==> config.mk <==
export PLATFORM = asap7
export DESIGN_NAME = sys_ctrl
export DESIGN_NICKNAME = d
export VERILOG_FILES = /design/src/rtl/sys_ctrl.sv
export SDC_FILE = /design/constraint.sdc
export NUM_CORES = 1
export LEC_CHECK = 0
export ABC_CLOCK_PERIOD_IN_PS = 305
export BUFFER_PORTS_ARGS = -buffer_cell BUFx4_ASAP7_75t_R
export CORE_UTILIZATION = 43
export CORNER = BC
export CTS_BUF_LIST = BUFx2_ASAP7_75t_R BUFx4_ASAP7_75t_R BUFx8_ASAP7_75t_R
export CTS_CLUSTER_SIZE = 30
export DETAILED_ROUTE_END_ITERATION = 10
export PLACE_DENSITY = 0.76
export SLEW_MARGIN = 10
export SYNTH_ARGS = -nofsm -noshare
export SYNTH_HDL_FRONTEND = slang
export SYNTH_SLANG_ARGS = --single-unit
==> constraint.sdc <==
# times in ps, capacitances in fF
create_clock -name clk -period 305 [get_ports clk]
set_clock_uncertainty 15 [all_clocks]
set_input_delay 0 -clock clk [delete_from_list [all_inputs] [get_ports clk]]
set_output_delay 0 -clock clk [all_outputs]
set_load 1 [all_outputs]
==> src/rtl/sys_ctrl.sv <==
// Command sequencer: parses framed RX bytes into register-file and ALU
// operations and pushes response bytes into the TX FIFO.
module sys_ctrl #(
  parameter int DATA_WIDTH = 8,
  parameter int ADDR_WIDTH = 4,
  parameter int FUN_WIDTH  = 4,
  parameter logic [DATA_WIDTH-1:0] CMD_WR      = 8'hAA,
  parameter logic [DATA_WIDTH-1:0] CMD_RD      = 8'hBB,
  parameter logic [DATA_WIDTH-1:0] CMD_ALU_OP  = 8'hCC,
  parameter logic [DATA_WIDTH-1:0] CMD_ALU_NOP = 8'hDD
) (
  input  logic                    clk,
  input  logic                    rst_n,
  input  logic [DATA_WIDTH-1:0]   RX_P_DATA,
  input  logic                    RX_D_VLD,
  input  logic [DATA_WIDTH-1:0]   RdData,
  input  logic                    RdData_Valid,
  input  logic [2*DATA_WIDTH-1:0] ALU_OUT,
  input  logic                    OUT_Valid,
  input  logic                    FIFO_FULL,
  output logic                    WrEn,
  output logic                    RdEn,
  output logic [ADDR_WIDTH-1:0]   Address,
  output logic [DATA_WIDTH-1:0]   WrData,
  output logic                    ALU_EN,
  output logic [FUN_WIDTH-1:0]    ALU_FUN,
  output logic                    CLK_EN,
  output logic [DATA_WIDTH-1:0]   TX_P_DATA,
  output logic                    TX_D_VLD,
  output logic [3:0]              dbg_state
);

  typedef enum logic [3:0] {
    S_IDLE     = 4'd0,
    S_WR_ADDR  = 4'd1,
    S_WR_DATA  = 4'd2,
    S_RD_ADDR  = 4'd3,
    S_RD_WAIT  = 4'd4,
    S_RD_SEND  = 4'd5,
    S_ALU_A    = 4'd6,
    S_ALU_B    = 4'd7,
    S_ALU_FUN  = 4'd8,
    S_ALU_WAIT = 4'd9,
    S_SEND_LO  = 4'd10,
    S_SEND_HI  = 4'd11
  } state_t;

  state_t                  state_q, state_d;
  logic [ADDR_WIDTH-1:0]   addr_q, addr_d;
  logic [DATA_WIDTH-1:0]   rd_byte_q, rd_byte_d;
  logic [2*DATA_WIDTH-1:0] res_q, res_d;

  logic                    wr_en_d, rd_en_d, alu_en_d, clk_en_d, tx_vld_d;
  logic [ADDR_WIDTH-1:0]   address_d;
  logic [DATA_WIDTH-1:0]   wr_data_d, tx_data_d;
  logic [FUN_WIDTH-1:0]    alu_fun_d;

  assign dbg_state = state_q;

  // Handshakes: RX_D_VLD, RdData_Valid and OUT_Valid are one-cycle strobes with
  // no ready; they are consumed only in the states that expect them. TX push:
  // TX_D_VLD pulses the cycle after FIFO_FULL was seen low, otherwise the byte
  // stays held in its send state until the FIFO drains.
  always_comb begin
    state_d   = state_q;
    addr_d    = addr_q;
    rd_byte_d = rd_byte_q;
    res_d     = res_q;
    wr_en_d   = 1'b0;
    rd_en_d   = 1'b0;
    alu_en_d  = 1'b0;
    tx_vld_d  = 1'b0;
    clk_en_d  = CLK_EN;
    address_d = Address;
    wr_data_d = WrData;
    alu_fun_d = ALU_FUN;
    tx_data_d = TX_P_DATA;

    case (state_q)
      S_IDLE: begin
        if (RX_D_VLD) begin
          case (RX_P_DATA)
            CMD_WR:      state_d = S_WR_ADDR;
            CMD_RD:      state_d = S_RD_ADDR;
            CMD_ALU_OP:  state_d = S_ALU_A;
            CMD_ALU_NOP: state_d = S_ALU_FUN;
            default:     state_d = S_IDLE;
          endcase
        end
      end

      S_WR_ADDR: begin
        if (RX_D_VLD) begin
          addr_d  = RX_P_DATA[ADDR_WIDTH-1:0];
          state_d = S_WR_DATA;
        end
      end

      S_WR_DATA: begin
        if (RX_D_VLD) begin
          wr_en_d   = 1'b1;
          address_d = addr_q;
          wr_data_d = RX_P_DATA;
          state_d   = S_IDLE;
        end
      end

      S_RD_ADDR: begin
        if (RX_D_VLD) begin
          rd_en_d   = 1'b1;
          address_d = RX_P_DATA[ADDR_WIDTH-1:0];
          state_d   = S_RD_WAIT;
        end
      end

      // Push straight from the valid cycle when possible to keep the
      // valid-to-TX latency at one cycle; RD_SEND only covers a full FIFO.
      S_RD_WAIT: begin
        if (RdData_Valid) begin
          rd_byte_d = RdData;
          if (!FIFO_FULL) begin
            tx_vld_d  = 1'b1;
            tx_data_d = RdData;
            state_d   = S_IDLE;
          end else begin
            state_d   = S_RD_SEND;
          end
        end
      end

      S_RD_SEND: begin
        if (!FIFO_FULL) begin
          tx_vld_d  = 1'b1;
          tx_data_d = rd_byte_q;
          state_d   = S_IDLE;
        end
      end

      S_ALU_A: begin
        if (RX_D_VLD) begin
          wr_en_d   = 1'b1;
          address_d = ADDR_WIDTH'(0);
          wr_data_d = RX_P_DATA;
          state_d   = S_ALU_B;
        end
      end

      S_ALU_B: begin
        if (RX_D_VLD) begin
          wr_en_d   = 1'b1;
          address_d = ADDR_WIDTH'(1);
          wr_data_d = RX_P_DATA;
          state_d   = S_ALU_FUN;
        end
      end

      S_ALU_FUN: begin
        if (RX_D_VLD) begin
          alu_en_d  = 1'b1;
          clk_en_d  = 1'b1;
          alu_fun_d = RX_P_DATA[FUN_WIDTH-1:0];
          state_d   = S_ALU_WAIT;
        end
      end

      // The ALU clock stays enabled through the OUT_Valid cycle itself.
      S_ALU_WAIT: begin
        clk_en_d = 1'b1;
        if (OUT_Valid) begin
          res_d    = ALU_OUT;
          clk_en_d = 1'b0;
          if (!FIFO_FULL) begin
            tx_vld_d  = 1'b1;
            tx_data_d = ALU_OUT[DATA_WIDTH-1:0];
            state_d   = S_SEND_HI;
          end else begin
            state_d   = S_SEND_LO;
          end
        end
      end

      S_SEND_LO: begin
        if (!FIFO_FULL) begin
          tx_vld_d  = 1'b1;
          tx_data_d = res_q[DATA_WIDTH-1:0];
          state_d   = S_SEND_HI;
        end
      end

      S_SEND_HI: begin
        if (!FIFO_FULL) begin
          tx_vld_d  = 1'b1;
          tx_data_d = res_q[2*DATA_WIDTH-1:DATA_WIDTH];
          state_d   = S_IDLE;
        end
      end

      default: state_d = S_IDLE;
    endcase
  end

  always_ff @(posedge clk or negedge rst_n) begin
    if (!rst_n) begin
      state_q   <= S_IDLE;
      addr_q    <= '0;
      rd_byte_q <= '0;
      res_q     <= '0;
      WrEn      <= 1'b0;
      RdEn      <= 1'b0;
      ALU_EN    <= 1'b0;
      CLK_EN    <= 1'b0;
      TX_D_VLD  <= 1'b0;
      Address   <= '0;
      WrData    <= '0;
      ALU_FUN   <= '0;
      TX_P_DATA <= '0;
    end else begin
      state_q   <= state_d;
      addr_q    <= addr_d;
      rd_byte_q <= rd_byte_d;
      res_q     <= res_d;
      WrEn      <= wr_en_d;
      RdEn      <= rd_en_d;
      ALU_EN    <= alu_en_d;
      CLK_EN    <= clk_en_d;
      TX_D_VLD  <= tx_vld_d;
      Address   <= address_d;
      WrData    <= wr_data_d;
      ALU_FUN   <= alu_fun_d;
      TX_P_DATA <= tx_data_d;
    end
  end

endmodule
==> results by stage, run 1 <==
Route:
- The first detailed-routing pass took 3 iterations.
- The number of remaining DRC errors is 0.
- In the routed layout, each cell is associated on average with a via count of 6.16.
- The routed layout has 4,189 vias.
- The remaining antenna violation count is 0.
- For this block, the initial DRC count from the detailed router was 152.
- The final layout contains routed wiring with a total length of 1.17 mm.
- The routed wirelength normalized by instance count is 1.72 um.

Setup path:
- The minimum setup slack among reg-to-reg paths is 39 ps.
- The critical path capture point type is a flop.
- In this run the critical register-to-register path is launched from dbg_state[0].
- STA classifies the critical path startpoint as a flop.
- The setup path with the least slack is of type reg -> reg.
- Data arrives at the worst endpoint at 285 ps.
- In this run the critical register-to-register path is captured at res_q[8].
- The capturing element of the worst setup path is res_q[8].
- In this run the worst setup path begins at dbg_state[0].
- The worst path required time is 323 ps.
- The largest fanout of any net on the critical path is 25.
- Measured in cells, the most critical reg-to-reg path has a length of 7.

Hold path:
- The path category of the worst min-delay check is in -> async.

Finish:
- At the end of the flow, the number of nets in the layout was 637.
- With fillers left out, the area of the finished cells amounts to 70.6 um^2.
- Cells with a size suffix above 1 make up 50.7% of the layout.
- The relative area change from synthesis to final layout is 45.9%.
- The count of antenna diodes in the layout is 0.

Logic synthesis:
- The mean area per synthesized cell is 0.146 um^2.
- The synthesized netlist occupies a cell area of 48.4 um^2.
- Sequential cells were found to cover 47.8% of the synthesized design area.
- After synthesis the netlist holds a flip-flop and latch count of 61.
- Counting flops with an async set or reset pin after synthesis yields a share of 100%.
- The cell accounting for the most synthesized area is DFFASRHQNx1.
- The most repeated cell in the gate-level netlist after synthesis is DFFASRHQNx1.
- By area the synthesized netlist is led by DFFASRHQNx1, OA21x2, AO21x1.
- The count of unique library cells instantiated by Yosys is 31.
- The number of synthesis warnings is 1.
- The most common flop cell mapped by yosys is DFFASRHQNx1.
- The synthesized instance count is 332.
- In this run the biggest area consumer among cell types represents 47.8% of the synthesized area.
- By count the netlist is led by DFFASRHQNx1, INVx1, OA21x2.

Global routing:
- Global routing used 8.84% of the available tracks.
- The M3 layer usage reported by global route is 16.8%.
- The global-route wire length before repair is 1.84 mm.
- The global-route layer with the greatest usage is M2.
- Entering global routing, the biggest net connects 62 pins.
- The total overflow left after global routing is 0.
- For this run, global-route usage on M2 was measured as 20.3%.
- In the global route stage, M4 resource usage came out at 2.54%.
- The number of global-route vias before repair is 3,881.

CTS:
- The number of buffers created by CTS is 9.
- The clock latency on the worst-skew pair is 47 ps.
- The CTS root buffer is BUFx2.
- The clock-pin slew reported for the worst setup and hold paths after clock tree synthesis is 23 ps.
- The deepest clock path buffer count is 2.
- TritonCTS built the clock tree.
- The tree built by TritonCTS fans out to 61 sinks.
- The total number of H-tree levels is 3.
- In this run, post-CTS repair resized a total of 0 instances.

Timing:
- The final count of pins violating max slew is 0.
- The final total negative setup slack is 0 ps.
- The worst-case setup margin in the final layout is 38.9 ps.
- The number of endpoints with negative hold slack in the final report came to 10.
- The part of the cycle the worst path needs is 87.2%.
- The smallest hold slack is -7.13 ps.
- Setup repair after global routing left no endpoint under its margin.
- The worst path in the final design needs a cycle of 266 ps, including I/O delays and setup.
- The final number of setup-violating endpoints is 0.
- Headroom to the max-slew limit came out at 29.2%.
- The maximum frequency from static timing analysis is 3760 MHz.
- For the pin with the worst max-slew slack, the measured transition is 227 ps.

Floorplan:
- The die outline area is 159 um^2.
- The die is 12.6 um tall.
- From left edge to right edge, the die measures 12.6 um.
- The I/O pin count is 71.
- The core region is 108 um^2.
- The floorplan has 38 rows.
- The effective utilization at floorplan is 44.8%.

Status:
- The final reports fail on negative hold slack.
- The run finished, with violations left.

Placed design:
- The routability congestion estimate is 0.553.
- Prior to clock tree synthesis, the placed netlist has a worst setup slack of 61.5 ps.
- Buffers placed on the I/O ports in this run total 70.
- The half-perimeter wire length of the detailed placement result is 738 um.
- The placed instances occupy a cell area of 58.8 um^2.

Power:
- Across the VDD grid, the largest voltage drop is 9760 uV.
- The ratio of total power to cell area is 26,900 mW/mm^2.
- Summed over all cells, the static leakage comes to 0.0351 uW.

Job:
- Across the run, the number of max-cap violations was 0.
## through the flow
stage / instances / utilization (%) / total power, uW
after global placement: 521 / 54.4 / 1560
after floorplan: 392 / - / 1370
after CTS: 647 / 63.1 / 1870
after detailed placement: 521 / 54.4 / 1570
after global routing: 680 / 65.3 / 1960
final: 680 / 65.3 / 1900
## report_power, final
part	leakage, uW	switching [uW]	internal, uW
registers	0.00727	111	516
clock network	0.000902	112	77.6
logic	0.0269	459	622
## per-layer routing
layer | part of all wire, % | routed length, um | vias to the layer above
M7 | 0 | 0 | -
M6 | 0 | 0 | 0
M5 | 5.0 | 58 | 0
M4 | 11 | 129 | 51
M3 | 49 | 572 | 304
M2 | 35 | 409 | 2220
M1 | - | - | 1614
## worst max-delay path, stage by stage, from the launching register on
cell and delay [ps]:
DFFASRHQNx1 42, BUFx3 21, INVx1 29, AND4x1 52
NAND2x2 43, NAND2x1 17, OA21x2 17, BUFx2 13
## flip-flops by register name, summed over array words and instances, names as in the netlist, 4 cells and up
name       count
res_q         16
TX_P_DATA      8
WrData         8
rd_byte_q      8
ALU_FUN        4
Address        4
addr_q         4
dbg_state      4
## cell usage in the layout, fill, tap and decap left out, drive strengths merged, types with 8 or more instances in the layout
| cell type | count |
|---|---|
| AND3 | 12 |
| TIEHI | 61 |
| NOR2 | 13 |
| OA21 | 37 |
| AO222 | 8 |
| BUF | 230 |
| OA211 | 9 |
| NAND2 | 31 |
| OAI22 | 8 |
| INV | 53 |
| AO22 | 11 |
| AO21 | 36 |
| DFFASRHQN | 61 |
## worst min path at each step
stage          slack (ps)   startpoint  depth (start not counted)        end
6_report               -7        rst_n                          3  WrData[4]
5_1_grt               0.5  ALU_OUT[12]                          6  res_q[12]
4_1_cts               -37   ALU_OUT[5]                          3   res_q[5]
3_5_place_dp            7  ALU_OUT[12]                          2  res_q[12]
3_3_place_gp            7  ALU_OUT[11]                          2  res_q[11]
2_1_floorplan         -32        rst_n                          0     ALU_EN
## cell type report
class / count / area, um^2
fill: 541 / 37.5
sequential: 61 / 23.1
multi-input combinational: 199 / 21.0
timing repair buffer: 218 / 18.0
tie: 61 / 2.67
inverter: 49 / 2.23
tap: 76 / 2.22
clock buffer: 12 / 1.08
clock inverter: 4 / 0.262
## logic make-up after synthesis
logic type	share of synthesized area, %
AOI/OAI and AO/OA	28.3
and+or+nand+nor	14.8
buffers and inverters	8.71
DFF	47.8
xor gates and xnor gates	0.332
other	0.0904
## timing repair
| item | 4_1_cts | 5_1_grt |
|---|---|---|
| setup endpoints to repair | 0 | 0 |
| setup buffers | 0 | 0 |
| hold buffers | 110 | 33 |
| endpoints found under the hold margin | 121 | 42 |
Note: power is estimated with default switching activity, not from simulation.
==> run 2: changes to the inputs <==
Settings changed: BUFFER_PORTS_ARGS -buffer_cell BUFx4_ASAP7_75t_R to default, DONT_BUFFER_PORTS from default to 1, PLACE_DENSITY 0.76 to 0.7.
==> results by stage, run 2 (synthesis gave the netlist of run 1 again) <==
Setup path:
- The critical path class is reg -> reg.
- The minimum setup slack among reg-to-reg paths is 12 ps.
- Data on the critical path arrives at its endpoint at 312 ps.
- The number of buffers and inverters on the critical path is 4.
- The peak per-stage delay on the critical path is 68 ps.
- The worst path required time is 324 ps.
- The category of the worst setup path launch point is a flop.
- The critical path capture point type is a flop.
- The largest fanout of any net on the critical path is 25.
- The most common cell type on the critical path is BUFx2.
- The slowest stage of the critical path is the DFFASRHQNx1 cell.
- The launch point of the worst reg-to-reg path is dbg_state[2].
- The number of cells on the worst reg-to-reg path is 8.
- The worst register-to-register path ends at res_q[11].
- Walking the worst path, the cells encountered are BUFx3, AND4x1, NAND2x2, NAND2x1, OA21x2, BUFx2, BUFx2, BUFx2.
- The gate family responsible for the most delay along the worst path is simple AND/OR/NAND/NOR gates.

Floorplan:
- For this configuration, the core starts out at a cell density of 44.8%.
- The overall die height is 12.6 um.
- Row generation in the floorplan step produced 38 rows.
- The die outline area is 159 um^2.
- 71 I/O pins were placed.
- The die width is 12.6 um.
- The area inside the core boundary is 108 um^2.

Finish:
- Counting flops per register, the top entry is res_q.
- The flip-flop count of the largest register after layout is 16.
- The count of antenna diodes in the layout is 0.
- The relative area change from synthesis to final layout is 42.2%.
- Once layout is done, the placed cells without fillers occupy 68.8 um^2.
- The post-route netlist has 51.1% of its cells at a drive strength greater than 1.
- The library cell used most frequently in the layout, excluding fill and tap cells, is BUFx2.
- The net count of the finished layout is 642.
- Leaving out fill and tap cells, the most frequent cells in the layout are BUFx2, DFFASRHQNx1, TIEHIx1.

Route:
- The sum of routed wire length over all layers is 1.25 mm.
- The number of vias in the routed layout is 4,342.
- In this run the remaining antenna-violating nets after routing total 0.
- After detailed routing, the average wire length per cell comes to 1.83 um.
- The first-iteration detailed-routing DRC count is 165.
- After detailed routing, the number of remaining DRC violations is 0.
- The count of TritonRoute iterations in the first routing pass is 4.
- The ratio of routed vias to standard cells is 6.34.

Timing:
- After layout, the worst setup slack is 12.1 ps.
- The number of endpoints with negative hold slack in the final report is 10.
- The clock period could shrink to 293 ps.
- Static timing analysis puts the maximum clock frequency at 3410 MHz.
- The smallest hold slack is -15.5 ps.
- The final count of pins violating max slew is 0.
- Setup repair after global routing left no endpoint under its margin.
- The final number of setup-violating endpoints is 0.
- Summed over all failing endpoints, the final setup total negative slack is 0 ps.
- The normalized max-slew margin is 30.2%.
- The part of the cycle the worst path needs is 96.0%.
- The transition time at the pin with the least slew margin is 223 ps.

Global routing:
- Global routing used 8.35% of the available tracks across all layers.
- The global-route wire length before repair is 1.73 mm.
- The largest net degree at the start of global routing is 62.
- The total global routing overflow is 0.
- The number of global-route vias before repair is 3,593.

Status:
- The checks that failed: negative hold slack.
- The flow ran to the end, but the final reports show violations.

Placed design:
- At the end of routability-driven placement, the weighted congestion stood at 0.539.
- In this run the cell area measured after placement is 51.6 um^2.
- Prior to clock tree synthesis, the placed netlist has a worst setup slack of 59.5 ps.
- During placement, the flow inserted port buffers numbering 0.
- The half-perimeter wire length of the detailed placement result is 722 um.

Power:
- The leakage power is 0.0332 uW.
- The worst ir drop on vdd is 9190 uV.
- Dividing total power by cell area gives a power density of 27,800 mW/mm^2.

CTS:
- The clock tree from TritonCTS is done.
- The CTS root buffer is BUFx2.
- The number of clock buffers added by TritonCTS is 9.
- The later pin in the worst-skew pair is clocked with a latency of 47 ps.
- After clock tree synthesis, the clock-pin slew on the worst setup and hold paths is 25 ps.
- The deepest clock path buffer count is 2.
- The count of clock tree sinks is 61.
- CTS built an H-tree with a depth of 3.

Hold path:
- The worst hold path belongs to the class in -> async.

Job:
- Max-cap violations in this run came to 0.
[run 2: cell types whose count changed in the layout (fill, tap and decap cells not counted), sizes merged]
cell and change:
BUF +5
[run 2: what timing repair did]
item                                    4_1_cts  5_1_grt
hold buffers                                104      115
endpoints found under the hold margin       122       43
setup buffers                                 0        0
resized for setup                             0        0
endpoints found under the setup margin        0        0
[run 2: final cells by class]
cell class,instances,area [um^2]
Clock inverter,4,0.277
Sequential cell,61,23.1
Clock buffer,12,0.977
Tie cell,61,2.67
Tap cell,76,2.22
Fill cell,522,39.2
Multi-Input combinational cell,199,21.0
Timing Repair Buffer,223,16.3
Inverter,49,2.23
[run 2: where the power goes]
group | internal, uW | switching, uW | leakage (uW) | total, uW
logic | 615 | 479 | 0.0251 | 1090
registers | 516 | 118 | 0.00727 | 634
clock network | 67.8 | 114 | 0.000810 | 182
[run 2: metrics by stage]
stage | std cells | power (uW) | utilization (%)
detailed placement | 450 | 1410 | 47.7
global placement | 450 | 1400 | 47.7
CTS | 570 | 1730 | 55.9
floorplan | 392 | 1370 | -
global route | 685 | 1980 | 63.7
finish | 685 | 1910 | 63.7
[run 2: worst register-to-register path, delay by kind of cell, from the launching register on]
kind / cells / stage delay [ps]
simple gates: 3 / 114
flops: 1 / 68
compound gates: 1 / 18
buf+inv: 4 / 65
[run 2: worst max path at each step]
stage                     slack [ps]            to    startpoint  depth (start not counted)
after CTS                         34  TX_P_DATA[0]  dbg_state[1]                          8
after global routing               8     res_q[11]  dbg_state[2]                          8
after global placement            61  TX_P_DATA[1]  dbg_state[1]                          6
after detailed placement          60  TX_P_DATA[6]  dbg_state[1]                          6
final                             12     res_q[11]  dbg_state[2]                          8
after floorplan                   94  TX_P_DATA[0]  dbg_state[3]                          6
[run 2: per-layer routing]
| layer | vias to the layer above | GRT usage (%) | routed length, um |
|---|---|---|---|
| M1 | 1624 | - | - |
| M2 | 2302 | 18.9 | 412 |
| M3 | 343 | 15.3 | 616 |
| M4 | 73 | 3.25 | 151 |
| M5 | 0 | 3.97 | 73 |
| M6 | 0 | 0 | 0 |
| M7 | - | 0 | 0 |
==> run 3: changes to the inputs <==
Settings changed: SETUP_SLACK_MARGIN from default to 15.0.
==> results by stage, run 3 (synthesis gave the netlist of run 1 again) <==
Global routing:
- The number of global-route vias before repair is 3,593.
- The largest net degree at the start of global routing is 62.
- The first global-routing pass estimated 1.73 mm of wire.
- For this run the aggregate overflow at the end of global routing stands at 0.
- For this run, the total global-route usage over all layers was measured as 8.35%.

Setup path:
- Walking the worst path, the cells encountered are BUFx3, AND4x1, NAND2x2, NAND2x1, OA21x2, BUFx2, BUFx2.
- In this design, the stage delay of the slowest critical-path cell is 68 ps.
- The launch point of the worst reg-to-reg path is dbg_state[2].
- In this run the critical register-to-register path is captured at res_q[11].
- For flop-to-flop paths, the worst setup slack is 24 ps.
- The critical path crosses 7 cells after its start point.
- In this run the worst path has a maximum fanout of 25.
- The startpoint of the worst setup timing path is dbg_state[2].
- The gate family responsible for the most delay along the worst path is simple AND/OR/NAND/NOR gates.
- The count of buffering cells on the critical path with inverters included is 3.
- The cell with the largest stage delay on the worst path is DFFASRHQNx1.
- At the worst endpoint, the arrival time is 300 ps.
- In this run the worst setup path terminates at res_q[11].
- The most common cell type on the critical path is BUFx2.
- STA classifies the critical path startpoint as a flop.
- The number of cells on the worst reg-to-reg path is 7.
- The critical path is of the reg -> reg type.
- The critical path capture point type is a flop.
- STA puts the critical path data required time at 325 ps.

Status:
- The flow ran to the end, but the final reports show violations.
- The final reports fail on negative hold slack.

Floorplan:
- The floorplan step defined a core boundary enclosing 108 um^2.
- The I/O pin count is 71.
- For this configuration, the core starts out at a cell density of 44.8%.
- From bottom edge to top edge, the die measures 12.6 um.
- The die is 12.6 um wide.
- Row generation in the floorplan step produced 38 rows.
- The die outline area is 159 um^2.

Timing:
- The minimum period implied by the final worst setup slack is 281 ps.
- Measured against its own limit, the worst slew margin works out to 31.7%.
- The smallest hold slack is -1.33 ps.
- At the pin with the least slew margin, the transition time is 219 ps.
- Summed over all failing endpoints, the final setup total negative slack is 0 ps.
- The maximum frequency from static timing analysis is 3560 MHz.
- The final count of pins violating max slew is 0.
- The number of endpoints with negative hold slack in the final report is 3.
- Setup violations remaining at the end of the flow were counted as 0.
- In the finished design, the share of the clock period the worst path needs comes to 92.0%.
- Setup repair after global routing left no endpoint under its margin.

Hold path:
- The startpoint of the most critical hold path is ALU_OUT[15].
- The path category of the worst min-delay check is in -> reg.

Route:
- The detailed router placed 4,331 vias in this run.
- The remaining antenna violation count is 0.
- The count of TritonRoute iterations in the first routing pass is 4.
- The routed wirelength normalized by instance count is 1.78 um.
- The ratio of routed vias to standard cells is 6.32.
- The first-iteration detailed-routing DRC count is 125.
- The final layout contains routed wiring with a total length of 1.22 mm.
- The number of remaining DRC errors is 0.

Power:
- The worst ir drop on vdd is 9220 uV.
- The post-route total power is 1890 uW.
- The leakage power is 0.0331 uW.
- In this run the power density over the cells is 27,400 mW/mm^2.

Finish:
- The share of final-layout standard cells stronger than drive strength 1 is 51.1%.
- The total area of multi-input combinational cells is 21.0 um^2.
- At the end of the flow the core is filled with cells to 63.7%.
- The repair_antennas step left the layout with diodes totalling 0.
- In the final layout, flip-flops and latches occupy 23.1 um^2.
- Excluding fillers, the count of instances in the completed layout stands at 685.
- The relative area change from synthesis to final layout is 42.2%.
- Leaving out fill and tap cells, the most frequent cell in the layout is BUFx2.
- After filler insertion, the fill cell instance count of the layout stands at 503.
- Leaving out fill and tap cells, the most frequent cells in the layout are BUFx2, DFFASRHQNx1, TIEHIx1.
- In the final design database the tool counted 642 nets.
- The register with the most flip-flops in the layout has 16 of them.
- res_q holds more flip-flops than any other register.

CTS:
- The count of clock tree sinks is 61.
- The deepest clock path buffer count is 2.
- The clock tree from TritonCTS is done.
- At the later pin of the worst-skew pair, clock insertion delay measures 47 ps.
- Clock-pin slew was measured on the worst setup and hold paths at 26 ps.
- Buffers inserted during clock tree synthesis total 9.
- In this run the clock root is driven by a BUFx2.
- The H-tree was split into 3 levels.

Placed design:
- The routability congestion estimate is 0.539.
- In this run the tool buffered the top-level ports with 0 buffer cells.
- The post-placement cell count is 450.
- The half-perimeter wire length of the detailed placement result is 722 um.

Job:
- The number of max-cap violations is 0.
## run 3: cell type report
cell class	count	share of cell area, %
Sequential cell	61	33.6
Clock inverter	4	0.403
Clock buffer	12	1.42
Timing Repair Buffer	223	23.7
Tie cell	61	3.88
Inverter	49	3.24
Multi-Input combinational cell	199	30.5
Tap cell	76	3.22
## run 3: worst min-delay path by stage
| stage | slack [ps] | end | cells after the start |
|---|---|---|---|
| final | -1 | res_q[15] | 6 |
| after global placement | -31 | WrData[7] | 0 |
| after CTS | -39 | res_q[11] | 3 |
| after floorplan | -32 | ALU_EN | 0 |
| after global routing | -4 | res_q[15] | 6 |
| after detailed placement | -31 | WrData[7] | 0 |
## run 3: power by group
| group | internal (uW) | total (uW) | switching [uW] |
|---|---|---|---|
| logic | 600 | 1070 | 471 |
| registers | 516 | 633 | 117 |
| clock network | 67.8 | 181 | 113 |
| total | 1180 | 1890 | 702 |
## run 3: tightest hold or removal path: stages
cell    delay (ps)
BUFx2           10
BUFx2           12
BUFx2           12
OA21x2          15
BUFx2           12
BUFx2           13
## run 3: routing by layer
metal,routed length [um],global-route usage [%],vias to the layer above,part of all wire (%)
M6,0,0,0,0
M2,413,18.9,2296,34
M5,72,3.97,0,5.9
M7,0,0,-,0
M1,-,-,1624,-
M3,589,15.3,345,48
M4,147,3.25,66,12
## run 3: what timing repair did
action	4_1_cts	5_1_grt
setup buffers	0	0
hold buffers	104	115
resized for setup	0	0
setup endpoints to repair	0	0
hold endpoints to repair	122	43
## run 3: per-stage QoR
stage,setup slack (ps),area (um^2)
floorplan,94.1,51.0
global placement,60.6,51.6
detailed placement,59.5,51.6
CTS,33.6,60.4
global route,20.0,68.8
finish,24.2,68.8
